[src/rtl/acc_requant.sv]
`default_nettype none
// +----------------------------------------------------------------------------+
// | acc_requant: requantizes signed accumulators to saturated int8 through a   |
// | three-stage scale / round / zero-point pipeline with a clip counter.       |
// | Revision: 1.0                                                              |
// +----------------------------------------------------------------------------+
module acc_requant #(
    parameter int ACC_W   = 32,
    parameter int SCALE_W = 16,
    parameter int SHIFT_W = 5,
    parameter int OUT_W   = 8,
    parameter int CNT_W   = 16
) (
    input  logic               clk,
    input  logic               rst,
    input  logic               in_valid,
    output logic               in_ready,
    input  logic [ACC_W-1:0]   in_acc,
    input  logic               in_sat,
    input  logic [SCALE_W-1:0] cfg_scale,
    input  logic [SHIFT_W-1:0] cfg_shift,
    input  logic [OUT_W-1:0]   cfg_zp,
    input  logic               cfg_relu,
    output logic               out_valid,
    input  logic               out_ready,
    output logic [OUT_W-1:0]   out_data,
    output logic               out_clip,
    output logic               busy,
    input  logic               cnt_clr,
    output logic [CNT_W-1:0]   clip_count
);

    localparam int c_prod_w = ACC_W + SCALE_W + 1;
    localparam logic signed [c_prod_w-1:0] c_out_max =
        {{(c_prod_w-OUT_W+1){1'b0}}, {(OUT_W-1){1'b1}}};
    localparam logic signed [c_prod_w-1:0] c_out_min =
        {{(c_prod_w-OUT_W+1){1'b1}}, {(OUT_W-1){1'b0}}};

    logic                       s1_valid_q, s2_valid_q, s3_valid_q;
    logic                       s1_sat_q, s2_sat_q;
    logic signed [c_prod_w-1:0] s1_p_q, s2_r_q;
    logic [OUT_W-1:0]           out_data_q;
    logic                       out_clip_q;
    logic [CNT_W-1:0]           clip_count_q, clip_count_d;

    logic                       w_adv;
    logic signed [c_prod_w-1:0] w_acc_ext, w_scale_ext, w_prod;
    logic signed [c_prod_w-1:0] w_round, w_sum, w_shr;
    logic signed [c_prod_w-1:0] w_zp_ext, w_v, w_v_relu;
    logic                       w_hi, w_lo, w_clip;
    logic [OUT_W-1:0]           w_data;

    // Whole pipeline moves in lockstep; bubbles are intentionally not squeezed out.
    assign w_adv    = !s3_valid_q || out_ready;
    assign in_ready = w_adv;

    // Both operands widened to the full product width so the truncated product is exact.
    assign w_acc_ext   = {{(SCALE_W+1){in_acc[ACC_W-1]}}, in_acc};
    assign w_scale_ext = {{(ACC_W+1){1'b0}}, cfg_scale};
    assign w_prod      = w_acc_ext * w_scale_ext;

    always_comb begin
        w_round = '0;
        if (cfg_shift != '0) begin
            w_round = {{(c_prod_w-1){1'b0}}, 1'b1} << (cfg_shift - SHIFT_W'(1));
        end
    end

    assign w_sum = s1_p_q + w_round;
    assign w_shr = w_sum >>> cfg_shift;

    assign w_zp_ext = {{(c_prod_w-OUT_W){cfg_zp[OUT_W-1]}}, cfg_zp};
    assign w_v      = s2_r_q + w_zp_ext;
    assign w_v_relu = (cfg_relu && (w_v < w_zp_ext)) ? w_zp_ext : w_v;
    assign w_hi     = w_v_relu > c_out_max;
    assign w_lo     = w_v_relu < c_out_min;
    assign w_clip   = s2_sat_q | w_hi | w_lo;
    assign w_data   = w_hi ? c_out_max[OUT_W-1:0] :
                      w_lo ? c_out_min[OUT_W-1:0] : w_v_relu[OUT_W-1:0];

    always_ff @(posedge clk or posedge rst) begin
        if (rst) begin
            s1_valid_q <= 1'b0;
            s2_valid_q <= 1'b0;
            s3_valid_q <= 1'b0;
            s1_sat_q   <= 1'b0;
            s2_sat_q   <= 1'b0;
            s1_p_q     <= '0;
            s2_r_q     <= '0;
            out_data_q <= '0;
            out_clip_q <= 1'b0;
        end else if (w_adv) begin
            s1_valid_q <= in_valid;
            s1_sat_q   <= in_sat;
            s1_p_q     <= w_prod;
            s2_valid_q <= s1_valid_q;
            s2_sat_q   <= s1_sat_q;
            s2_r_q     <= w_shr;
            s3_valid_q <= s2_valid_q;
            out_data_q <= w_data;
            out_clip_q <= w_clip;
        end
    end

    // Clear has priority; the count sticks at all-ones instead of wrapping.
    always_comb begin
        clip_count_d = clip_count_q;
        if (cnt_clr) begin
            clip_count_d = '0;
        end else if (s3_valid_q && out_ready && out_clip_q && (clip_count_q != '1)) begin
            clip_count_d = clip_count_q + CNT_W'(1);
        end
    end

    always_ff @(posedge clk or posedge rst) begin
        if (rst) begin
            clip_count_q <= '0;
        end else begin
            clip_count_q <= clip_count_d;
        end
    end

    assign out_valid  = s3_valid_q;
    assign out_data   = out_data_q;
    assign out_clip   = out_clip_q;
    assign busy       = s1_valid_q | s2_valid_q | s3_valid_q;
    assign clip_count = clip_count_q;

endmodule
`default_nettype wire

[config.mk]
export PLATFORM = ihp-sg13g2
export DESIGN_NAME = acc_requant
export DESIGN_NICKNAME = d
export VERILOG_FILES = /design/src/rtl/acc_requant.sv
export SDC_FILE = /design/constraint.sdc
export NUM_CORES = 2
export LEC_CHECK = 0
export ABC_CLOCK_PERIOD_IN_PS = 8400
export BUFFER_PORTS_ARGS = -buffer_cell sg13g2_buf_2
export CELL_PAD_IN_SITES_DETAIL_PLACEMENT = 0
export CELL_PAD_IN_SITES_GLOBAL_PLACEMENT = 1
export CORE_UTILIZATION = 51
export DETAILED_ROUTE_END_ITERATION = 10
export GPL_ROUTABILITY_DRIVEN = 0
export MAX_ROUTING_LAYER = Metal4
export PLACE_DENSITY_LB_ADDON = 0.1
export SKIP_CTS_REPAIR_TIMING = 1
export SYNTH_ARGS = -nofsm -noshare
export SYNTH_HDL_FRONTEND = slang
export SYNTH_SLANG_ARGS = --single-unit
[constraint.sdc]
create_clock -name clk -period 8.4 [get_ports clk]
set_input_delay 1.68 -clock clk [delete_from_list [all_inputs] [get_ports clk]]
set_output_delay 1.68 -clock clk [all_outputs]
set_load 0.03 [all_outputs]
[ihp-sg13g2_excerpts/config.mk]
# Some lines of ihp-sg13g2/config.mk
# The design's config.mk overrides what is set with ?=.
export DONT_USE_CELLS += \
sg13g2_lgcp_1 \
sg13g2_sighold \
sg13g2_slgcp_1 \
sg13g2_dfrbp_2
export CORE_MARGIN ?= 17.5
export PLACE_DENSITY ?= 0.65
export MIN_ROUTING_LAYER    ?= Metal2
export MAX_ROUTING_LAYER    ?= Metal5
[ihp-sg13g2_excerpts/tech.lef]
# Some lines of ihp-sg13g2/lef/sg13g2_tech.lef
LAYER Metal2
  TYPE ROUTING ;
  DIRECTION VERTICAL ;
  PITCH 0.48 ;
  WIDTH 0.20 ;
END Metal2
LAYER Metal3
  TYPE ROUTING ;
  DIRECTION HORIZONTAL ;
  PITCH 0.42 ;
  WIDTH 0.20 ;
END Metal3
LAYER Metal4
  TYPE ROUTING ;
  DIRECTION VERTICAL ;
  PITCH 0.48 ;
  WIDTH 0.20 ;
END Metal4
LAYER Metal5
  TYPE ROUTING ;
  DIRECTION HORIZONTAL ;
  PITCH 0.42 ;
  WIDTH 0.20 ;
END Metal5
# Some lines of ihp-sg13g2/lef/sg13g2_stdcell.lef
SITE CoreSite
  CLASS CORE ;
  SIZE 0.48 BY 3.78 ;
END CoreSite
[ihp-sg13g2_excerpts/setRC.tcl]
# Some lines of ihp-sg13g2/setRC.tcl
# Resistance in kohm and capacitance in pF, per um of wire. Final timing uses extracted values instead.
set_layer_rc -layer Metal2 -resistance 2.53519E-03 -capacitance 1.69121E-04
set_layer_rc -layer Metal3 -resistance 1.54329E-03 -capacitance 1.82832E-04
set_layer_rc -layer Metal4 -resistance 6.31424E-04 -capacitance 1.66454E-04
set_layer_rc -layer Metal5 -resistance 6.84051E-04 -capacitance 8.57431E-05
set_wire_rc -signal -resistance 2.07259E-03 -capacitance 1.73072E-04
set_wire_rc -clock -resistance 2.48603E-03 -capacitance 1.44812E-04
[ihp-sg13g2_excerpts/cells.lib]
/* Excerpt of the cell library that the flow read, with its values unchanged. It holds, for a
   selection of cell families, the type with the most instances after synthesis. It also covers part
   of the worst setup path after layout. Some of that path's arcs have their delay table, in full.
   Of an arc's conditions, only those that set its delay on the path are kept. Further tables are
   examples, with their first few index points only. Everything else is left out. */
/* ihp-sg13g2/lib/sg13g2_stdcell_typ_1p20V_25C.lib */
library (sg13g2_stdcell_typ_1p20V_25C) {
  delay_model : table_lookup;
  capacitive_load_unit (1,pf);
  leakage_power_unit : "1pW";
  time_unit : "1ns";
  voltage_unit : "1V";
  input_threshold_pct_fall : 50;
  input_threshold_pct_rise : 50;
  nom_temperature : 25;
  nom_voltage : 1.2;
  output_threshold_pct_fall : 50;
  output_threshold_pct_rise : 50;
  slew_lower_threshold_pct_fall : 20;
  slew_lower_threshold_pct_rise : 20;
  slew_upper_threshold_pct_fall : 80;
  slew_upper_threshold_pct_rise : 80;
  operating_conditions (sg13g2_stdcell_typ_1p20V_25C) {
    process : 1;
    temperature : 25;
    voltage : 1.2;
  }
  power_lut_template (POWER_7x7ds1) {
    variable_1 : input_transition_time;
    variable_2 : total_output_net_capacitance;
  }
  lu_table_template (TIMING_DELAY_7x7ds1) {
    variable_1 : input_net_transition;
    variable_2 : total_output_net_capacitance;
  }
  cell (sg13g2_nand2_1) {
    area : 7.2576;
    cell_leakage_power : 81.2456;
    pin (Y) {
      direction : "output";
      function : "!(A*B)";
    }
    pin (A) {
      direction : "input";
      capacitance : 0.00288593;
      rise_capacitance : 0.00292764;
      fall_capacitance : 0.00284422;
    }
    pin (B) {
      direction : "input";
      capacitance : 0.00297812;
      rise_capacitance : 0.00309603;
      fall_capacitance : 0.0028602;
    }
  }
  cell (sg13g2_nor2_1) {
    area : 7.2576;
    cell_leakage_power : 82.9235;
    pin (Y) {
      direction : "output";
      function : "!(A+B)";
    }
    pin (A) {
      direction : "input";
      capacitance : 0.00304068;
      rise_capacitance : 0.00301218;
      fall_capacitance : 0.00306918;
    }
    pin (B) {
      direction : "input";
      capacitance : 0.00291906;
      rise_capacitance : 0.00299277;
      fall_capacitance : 0.00284534;
    }
  }
  cell (sg13g2_o21ai_1) {
    area : 9.072;
    cell_leakage_power : 126.64;
    pin (Y) {
      direction : "output";
      function : "!((A1+A2)*B1)";
      timing () {
        related_pin : "A2";
        timing_sense : negative_unate;
        timing_type : combinational;
        cell_rise (TIMING_DELAY_7x7ds1) {
          index_1 ("0.0186, 0.0966, 0.174, 0.3294, 0.6408, 1.263, 2.5074");
          index_2 ("0.001, 0.0234, 0.039, 0.0648, 0.108, 0.18, 0.3");
          values ( \
            "0.0584838, 0.216364, 0.323736, 0.501108, 0.797254, 1.29094, 2.11355", \
            "0.0878974, 0.251992, 0.359716, 0.537206, 0.834034, 1.32767, 2.1505", \
            "0.108542, 0.286795, 0.394957, 0.572486, 0.869307, 1.3633, 2.186", \
            "0.138326, 0.351492, 0.466028, 0.646014, 0.942668, 1.43697, 2.25916", \
            "0.182284, 0.454787, 0.590403, 0.787454, 1.09313, 1.58775, 2.4096", \
            "0.246029, 0.602823, 0.773941, 1.01491, 1.36082, 1.8818, 2.7062", \
            "0.341258, 0.812032, 1.03885, 1.34698, 1.78162, 2.39048, 3.28783" \
          );
        }
      }
    }
    pin (A1) {
      direction : "input";
      capacitance : 0.00337155;
      rise_capacitance : 0.00346418;
      fall_capacitance : 0.00327892;
    }
    pin (A2) {
      direction : "input";
      capacitance : 0.0033406;
      rise_capacitance : 0.00352754;
      fall_capacitance : 0.00315366;
    }
    pin (B1) {
      direction : "input";
      capacitance : 0.00320963;
      rise_capacitance : 0.00329962;
      fall_capacitance : 0.00311964;
    }
  }
  cell (sg13g2_xnor2_1) {
    area : 14.5152;
    cell_leakage_power : 194.767;
    pin (Y) {
      direction : "output";
      function : "!(A^B)";
      timing () {
        related_pin : "B";
        timing_sense : positive_unate;
        timing_type : combinational;
        when : "A";
        cell_rise (TIMING_DELAY_7x7ds1) {
          index_1 ("0.0186, 0.0966, 0.174, 0.3294, 0.6408, 1.263, 2.5074");
          index_2 ("0.001, 0.0234, 0.039, 0.0648, 0.108, 0.18, 0.3");
          values ( \
            "0.0680719, 0.134896, 0.177704, 0.248856, 0.36832, 0.567506, 0.899342", \
            "0.100331, 0.168662, 0.211868, 0.283028, 0.402285, 0.601294, 0.933372", \
            "0.121679, 0.190904, 0.234317, 0.305513, 0.424818, 0.623668, 0.955764", \
            "0.151833, 0.223555, 0.266759, 0.337825, 0.457747, 0.656362, 0.988317", \
            "0.193827, 0.272249, 0.315637, 0.386263, 0.505466, 0.704191, 1.03646", \
            "0.248798, 0.339586, 0.384086, 0.45566, 0.573466, 0.77121, 1.1025", \
            "0.320612, 0.432492, 0.480335, 0.552726, 0.672576, 0.87284, 1.20327" \
          );
        }
      }
      timing () {
        related_pin : "B";
        timing_sense : non_unate;
        timing_type : combinational;
        cell_rise (TIMING_DELAY_7x7ds1) {
          index_1 ("0.0186, 0.0966, 0.174, 0.3294, 0.6408, 1.263, 2.5074");
          index_2 ("0.001, 0.0234, 0.039, 0.0648, 0.108, 0.18, 0.3");
          values ( \
            "0.04714, 0.18021, 0.270233, 0.418857, 0.667403, 1.08137, 1.77114", \
            "0.0754391, 0.216223, 0.306536, 0.455278, 0.70431, 1.11826, 1.80917", \
            "0.0931871, 0.250497, 0.341779, 0.490536, 0.739384, 1.15429, 1.84316", \
            "0.117208, 0.310498, 0.410206, 0.56315, 0.812356, 1.22616, 1.91621", \
            "0.149833, 0.402467, 0.524303, 0.697577, 0.959387, 1.37655, 2.06584", \
            "0.191337, 0.52849, 0.685582, 0.903255, 1.20989, 1.66133, 2.36013", \
            "0.243792, 0.692733, 0.905899, 1.19166, 1.58563, 2.13011, 2.91259" \
          );
        }
      }
      internal_power () {
        related_pin : "B";
        rise_power (POWER_7x7ds1) {
          index_1 ("0.0186, 0.0966");
          index_2 ("0.001, 0.0234, 0.039");
          values ( \
            "0.00795466, 0.0079216, 0.00774113", \
            "0.00761747, 0.00777512, 0.00773681" \
          );
        }
      }
    }
    pin (A) {
      direction : "input";
      capacitance : 0.00562179;
      rise_capacitance : 0.00565498;
      fall_capacitance : 0.0055886;
    }
    pin (B) {
      direction : "input";
      capacitance : 0.00508831;
      rise_capacitance : 0.00510961;
      fall_capacitance : 0.00506701;
    }
  }
}
* Use of the excerpt's cells after synthesis
Cells by type:
- nand2_1 | count 964, total area 6996.3 sq um
- xnor2_1 | count 802, total area 11641.2 sq um
- o21ai_1 | count 673, total area 6105.5 sq um
- nor2_1 | count 558, total area 4049.7 sq um
- other types (37) | count 3278, total area 39672.4 sq um
- all cells | count 6275, total area 68465.1 sq um

* Worst setup path after layout, arc by arc
Extracted parasitics: loads include the wires, and delays are computed at the effective capacitance, not at the whole load.
Launch: path kind input -> register, input arrival 1.6800 ns
Arcs:
- buf_2 | timing arc A to X, edges rise to rise, wire delay to the input 0.0001 ns, input transition 0.0001 ns, output load 0.0265 pF, arc delay 0.0859 ns, output arrival 1.7659 ns
- buf_1 | timing arc A to X, edges rise to rise, wire delay to the input 0.0002 ns, input transition 0.0629 ns, output load 0.0472 pF, arc delay 0.2007 ns, output arrival 1.9669 ns
- buf_1 | timing arc A to X, edges rise to rise, wire delay to the input 0.0011 ns, input transition 0.1972 ns, output load 0.0398 pF, arc delay 0.2209 ns, output arrival 2.1889 ns
- buf_1 | timing arc A to X, edges rise to rise, wire delay to the input 0.0007 ns, input transition 0.1676 ns, output load 0.0355 pF, arc delay 0.2026 ns, output arrival 2.3922 ns
- buf_1 | timing arc A to X, edges rise to rise, wire delay to the input 0.0005 ns, input transition 0.1507 ns, output load 0.0276 pF, arc delay 0.1758 ns, output arrival 2.5684 ns
- nand2_1 | timing arc B to Y, edges rise to fall, wire delay to the input 0.0002 ns, input transition 0.1188 ns, output load 0.0134 pF, arc delay 0.1248 ns, output arrival 2.6934 ns
- xor2_1 | timing arc A to X, edges fall to fall, wire delay to the input 0.0000 ns, input transition 0.1080 ns, output load 0.0061 pF, arc delay 0.1338 ns, output arrival 2.8273 ns
- xnor2_1 | timing arc B to Y, edges fall to fall, wire delay to the input 0.0000 ns, input transition 0.0657 ns, output load 0.0097 pF, arc delay 0.1273 ns, output arrival 2.9547 ns
- a21oi_1 | timing arc A2 to Y, edges fall to rise, wire delay to the input 0.0001 ns, input transition 0.0824 ns, output load 0.0190 pF, arc delay 0.1869 ns, output arrival 3.1416 ns
- xnor2_1 | timing arc A to Y, edges rise to rise, wire delay to the input 0.0004 ns, input transition 0.1817 ns, output load 0.0059 pF, arc delay 0.1419 ns, output arrival 3.2839 ns
- xnor2_1 | timing arc B to Y, edges rise to rise, wire delay to the input 0.0000 ns, input transition 0.0979 ns, output load 0.0229 pF, arc delay 0.2134 ns, output arrival 3.4974 ns
- xnor2_1 | timing arc A to Y, edges rise to rise, wire delay to the input 0.0001 ns, input transition 0.2258 ns, output load 0.0179 pF, arc delay 0.2241 ns, output arrival 3.7216 ns
- [10 not listed]
- a221oi_1 | timing arc A1 to Y, edges rise to fall, wire delay to the input 0.0004 ns, input transition 0.2924 ns, output load 0.0058 pF, arc delay 0.1691 ns, output arrival 5.6030 ns
- o21ai_1 | timing arc A1 to Y, edges fall to rise, wire delay to the input 0.0000 ns, input transition 0.1288 ns, output load 0.0134 pF, arc delay 0.1943 ns, output arrival 5.7974 ns
- a21oi_2 | timing arc A2 to Y, edges rise to fall, wire delay to the input 0.0001 ns, input transition 0.1670 ns, output load 0.0077 pF, arc delay 0.1024 ns, output arrival 5.9000 ns
- o21ai_1 | timing arc A1 to Y, edges fall to rise, wire delay to the input 0.0000 ns, input transition 0.0576 ns, output load 0.0073 pF, arc delay 0.1257 ns, output arrival 6.0257 ns
- a21oi_2 | timing arc A2 to Y, edges rise to fall, wire delay to the input 0.0001 ns, input transition 0.1088 ns, output load 0.0075 pF, arc delay 0.0870 ns, output arrival 6.1127 ns
- o21ai_1 | timing arc A2 to Y, edges fall to rise, wire delay to the input 0.0000 ns, input transition 0.0523 ns, output load 0.0135 pF, arc delay 0.1609 ns, output arrival 6.2737 ns
- a21oi_2 | timing arc A1 to Y, edges rise to fall, wire delay to the input 0.0001 ns, input transition 0.1643 ns, output load 0.0079 pF, arc delay 0.0980 ns, output arrival 6.3718 ns
- o21ai_1 | timing arc A2 to Y, edges fall to rise, wire delay to the input 0.0001 ns, input transition 0.0655 ns, output load 0.0162 pF, arc delay 0.1856 ns, output arrival 6.5575 ns
- a22oi_1 | timing arc A1 to Y, edges rise to fall, wire delay to the input 0.0001 ns, input transition 0.1901 ns, output load 0.0042 pF, arc delay 0.1172 ns, output arrival 6.6749 ns
- o21ai_1 | timing arc A2 to Y, edges fall to rise, wire delay to the input 0.0000 ns, input transition 0.1096 ns, output load 0.0067 pF, arc delay 0.1337 ns, output arrival 6.8086 ns
- xnor2_1 | timing arc B to Y, edges rise to rise, wire delay to the input 0.0001 ns, input transition 0.1095 ns, output load 0.0042 pF, arc delay 0.1136 ns, output arrival 6.9223 ns
- o21ai_1 | timing arc A2 to Y, edges rise to fall, wire delay to the input 0.0000 ns, input transition 0.0774 ns, output load 0.0022 pF, arc delay 0.0622 ns, output arrival 6.9846 ns
End of the path: arrival 6.9846 ns, required time 8.5798 ns, slack 1.5952 ns

==> impl_metrics.csv <==
group,metric,value,unit
synth,synth-seq-area-share,9.16,%
synth,yosysMostFrequentCell,"nand2_1",
cts,cts.sinks,128,
placement,hpwlAfterDp,131000,um
timing,finalCritPeriodShare,81.0,%
timing,setup-tns-final,0,ns
power,power_leakage,4270,nW
detailed_routing,drt-total-wl,154000,um
die,io_pins,96,
die,die_x,401,um
die,taps,0,
placement,port_buffers,95,
setup_path,critical_path.endpoint,"s1_p_q[46]",
global_routing,grt_start_max_net_pins,17,
die,start_util,51.6,%
die,row_count,96,
final_layout,fillCellCount,8488,
die,die_area,161000,um^2
setup_path,crit_family,"compound AO/OA/AOI/OAI gates",
timing,worst_slew_pin_slew,0.550,ns
detailed_routing,first_pass_iters,5,
power,ir_drop,15300,uV
timing,drv_fanout,1,
synth,yosysTopAreaCellShare,17.0,%
synth,synth_comb_area_leader,"simple AND/OR/NAND/NOR gates",
timing,whs,0.290,ns
worst_hold_path,hp-class,"flop to flop",
global_routing,grt.total_usage,16.6,%
detailed_routing,drt_iter0_markers,2030,
setup_path,rr_endpoint,"out_data[2]",
synth,yosys_warnings,1,
timing,clock_skew,0.0220,ns
synth,synth_top_area_cell,"xnor2_1",
setup_path,end_kind,"flop",
setup_path,crit_path_start,"in_acc[4]",
detailed_routing,drc,0,
final_layout,areaGrowthSynthToFinish,-1.11,%
synth,yosys-top-cells-area,"xnor2_1 17%, nand2_1 10%, dfrbpq_1 9.2%",
final_layout,diodes,0,
setup_path,crit_top_cell,"o21ai_1",
detailed_routing,ant_nets,0,
timing,setup_viol,0,
synth,syn_nets,6343,
setup_path,worst_ep_required_time,8.58,ns
global_routing,grt_pass1_vias,39000,
detailed_routing,wl_per_cell,24.8,um
cts,clk_pin_slew_worst_paths,0.02,ns
timing,relSlewSlack,78.1,%
cts,clock_latency,0.30,ns
cts,cts_tree,"built",
timing,timing.fmax,0.147,GHz
synth,synth_xor_xnor_area_share,22.5,%
setup_path,cp.depth,34,
synth,ys_ff_latch,128,
power,p_per_area,161,nW/um^2
global_routing,grt_first_pass_wirelength,241000,um
timing,grt_setup_unrepaired,"no",
setup_path,crit_path_start_kind,"primary input",
synth,synthDistinctLibCells,41,
synth,synth_commonest_cells,"964 x nand2_1, 802 x xnor2_1, 673 x o21ai_1",
setup_path,timing.rr.start,"s2_r_q[0]",
detailed_routing,vias,39700,
setup_path,reg2regPathDepth,31,
die,core,133000,um^2
setup_path,r2r_slack,3.49,ns
synth,synthMuxAreaShare,2.28,%
detailed_routing,via_per_inst,6.40,
final_layout,post-route-util,51.0,%
global_routing,antenna_found_initial,0,
outcome,violations,"max-fanout violations",
cts,htreeDepth,5,
timing,hold_viol,0,
cts,cts_root_buf,"buf_16",
timing,report.final.slew_viol_count,0,
synth,syn_inst,6275,
synth,synthSimpleGateAreaFrac,32.3,%
timing,layout_min_cycle_time,6.80,ns
synth,syn_avg_cell_area,10.9,um^2
setup_path,arrival,6.98,ns
cts,clockBufferDepth,3,
die,dieHeight,401,um
global_routing,overflow,0,
cts,cts_buffers,49,
setup_path,worstPathBufferInverterCount,5,
setup_path,slowest_stage,"a221oi_1",
setup_path,cp_max_fo,8,
synth,syn_area,68500,um^2
final_layout,layout-drive-gt1-share,2.84,%
synth,synth-compound-area-share,21.9,%
setup_path,cp_slowest_stage_delay,0.28,ns
outcome,outcome,"finished, violations left",
job,drv_cap,0,
synth,synth-main-ff-cell,"dfrbpq_1",
setup_path,critical_path_class,"primary input to flop",
final_layout,nets,6272,
kinds of logic after synthesis:
| kind of cell | Yosys count |
|---|---|
| AND/OR/NAND/NOR | 2652 |
| AO/OA/AOI/OAI | 1506 |
| XOR/XNOR | 1063 |
| buffers and inverters | 849 |
| flip-flops | 128 |
| multiplexers | 77 |
routing by layer:
metal / vias up / wire length (um) / global-route usage (%)
Metal1: 20800 / - / -
Metal3: 765 / 74400 / 21.4
Metal5: - / 0 / -
Metal4: 0 / 4620 / 0.0882
Metal2: 18200 / 75000 / 27.3
placed cells by master, fill, tap and decap left out, drive strengths merged, types with 178 or more instances in the layout:
cell and n:
a21oi 439, xor2 261, and2 179, nand2 971, inv 185, xnor2 802
a22oi 178, buf 591, nor2 561, o21ai 673
power by group:
| group | switching [mW] | total, mW | internal, mW |
|---|---|---|---|
| combinational | 4.81 | 8.23 | 3.43 |
| sequential | 0.218 | 1.54 | 1.32 |
| clock | 0.291 | 1.14 | 0.843 |
| total | 5.31 | 10.9 | 5.59 |
sequential cells by signal, summed over array words and instances, names as in the netlist:
name and count:
s1_p_q 49, out_clip 1, s2_sat_q 1, s2_valid_q 1, s1_sat_q 1, clip_count 16, s2_r_q 49, s1_valid_q 1
out_valid 1, out_data 8
how the worst min path moves through the flow:
| stage | depth (start not counted) | startpoint | slack [ns] | end |
|---|---|---|---|---|
| detailed placement | 2 | out_data[1] | 0.28 | out_data[1] |
| finish | 2 | out_data[1] | 0.29 | out_data[1] |
| global route | 2 | out_data[4] | 0.31 | out_data[4] |
| global placement | 2 | out_data[1] | 0.28 | out_data[1] |
| CTS | 2 | out_data[4] | 0.29 | out_data[4] |
| floorplan | 1 | s2_valid_q | 0.27 | out_valid |
per-stage QoR:
step	std cells	cell area (um^2)	setup WS [ns]	power, mW
final	6202	67700	1.60	10.9
after global routing	6202	67700	1.16	12.0
after CTS	6202	67700	1.64	10.9
after detailed placement	6153	65500	1.29	9.77
after global placement	6153	65500	1.39	9.69
after floorplan	6275	68500	2.69	8.41
final cells by class:
| type | instances | area, um^2 | area share (%) |
|---|---|---|---|
| Multi-Input combinational cell | 5298 | 54100 | 79.9 |
| Inverter | 185 | 1010 | 1.49 |
| Sequential cell | 128 | 6270 | 9.26 |
| Timing Repair Buffer | 542 | 4110 | 6.06 |
| Clock buffer | 49 | 2220 | 3.28 |
worst reg2reg max path: cells and delay by family, from the launching register on:
kind / cells / stage delay (ns)
and+or+nand+nor: 12 / 1.61
AOI/OAI and AO/OA: 16 / 2.59
buffers and inverters: 2 / 0.24
xor gates and xnor gates: 1 / 0.11
DFF: 1 / 0.23
(Power assumes the default switching activity.)
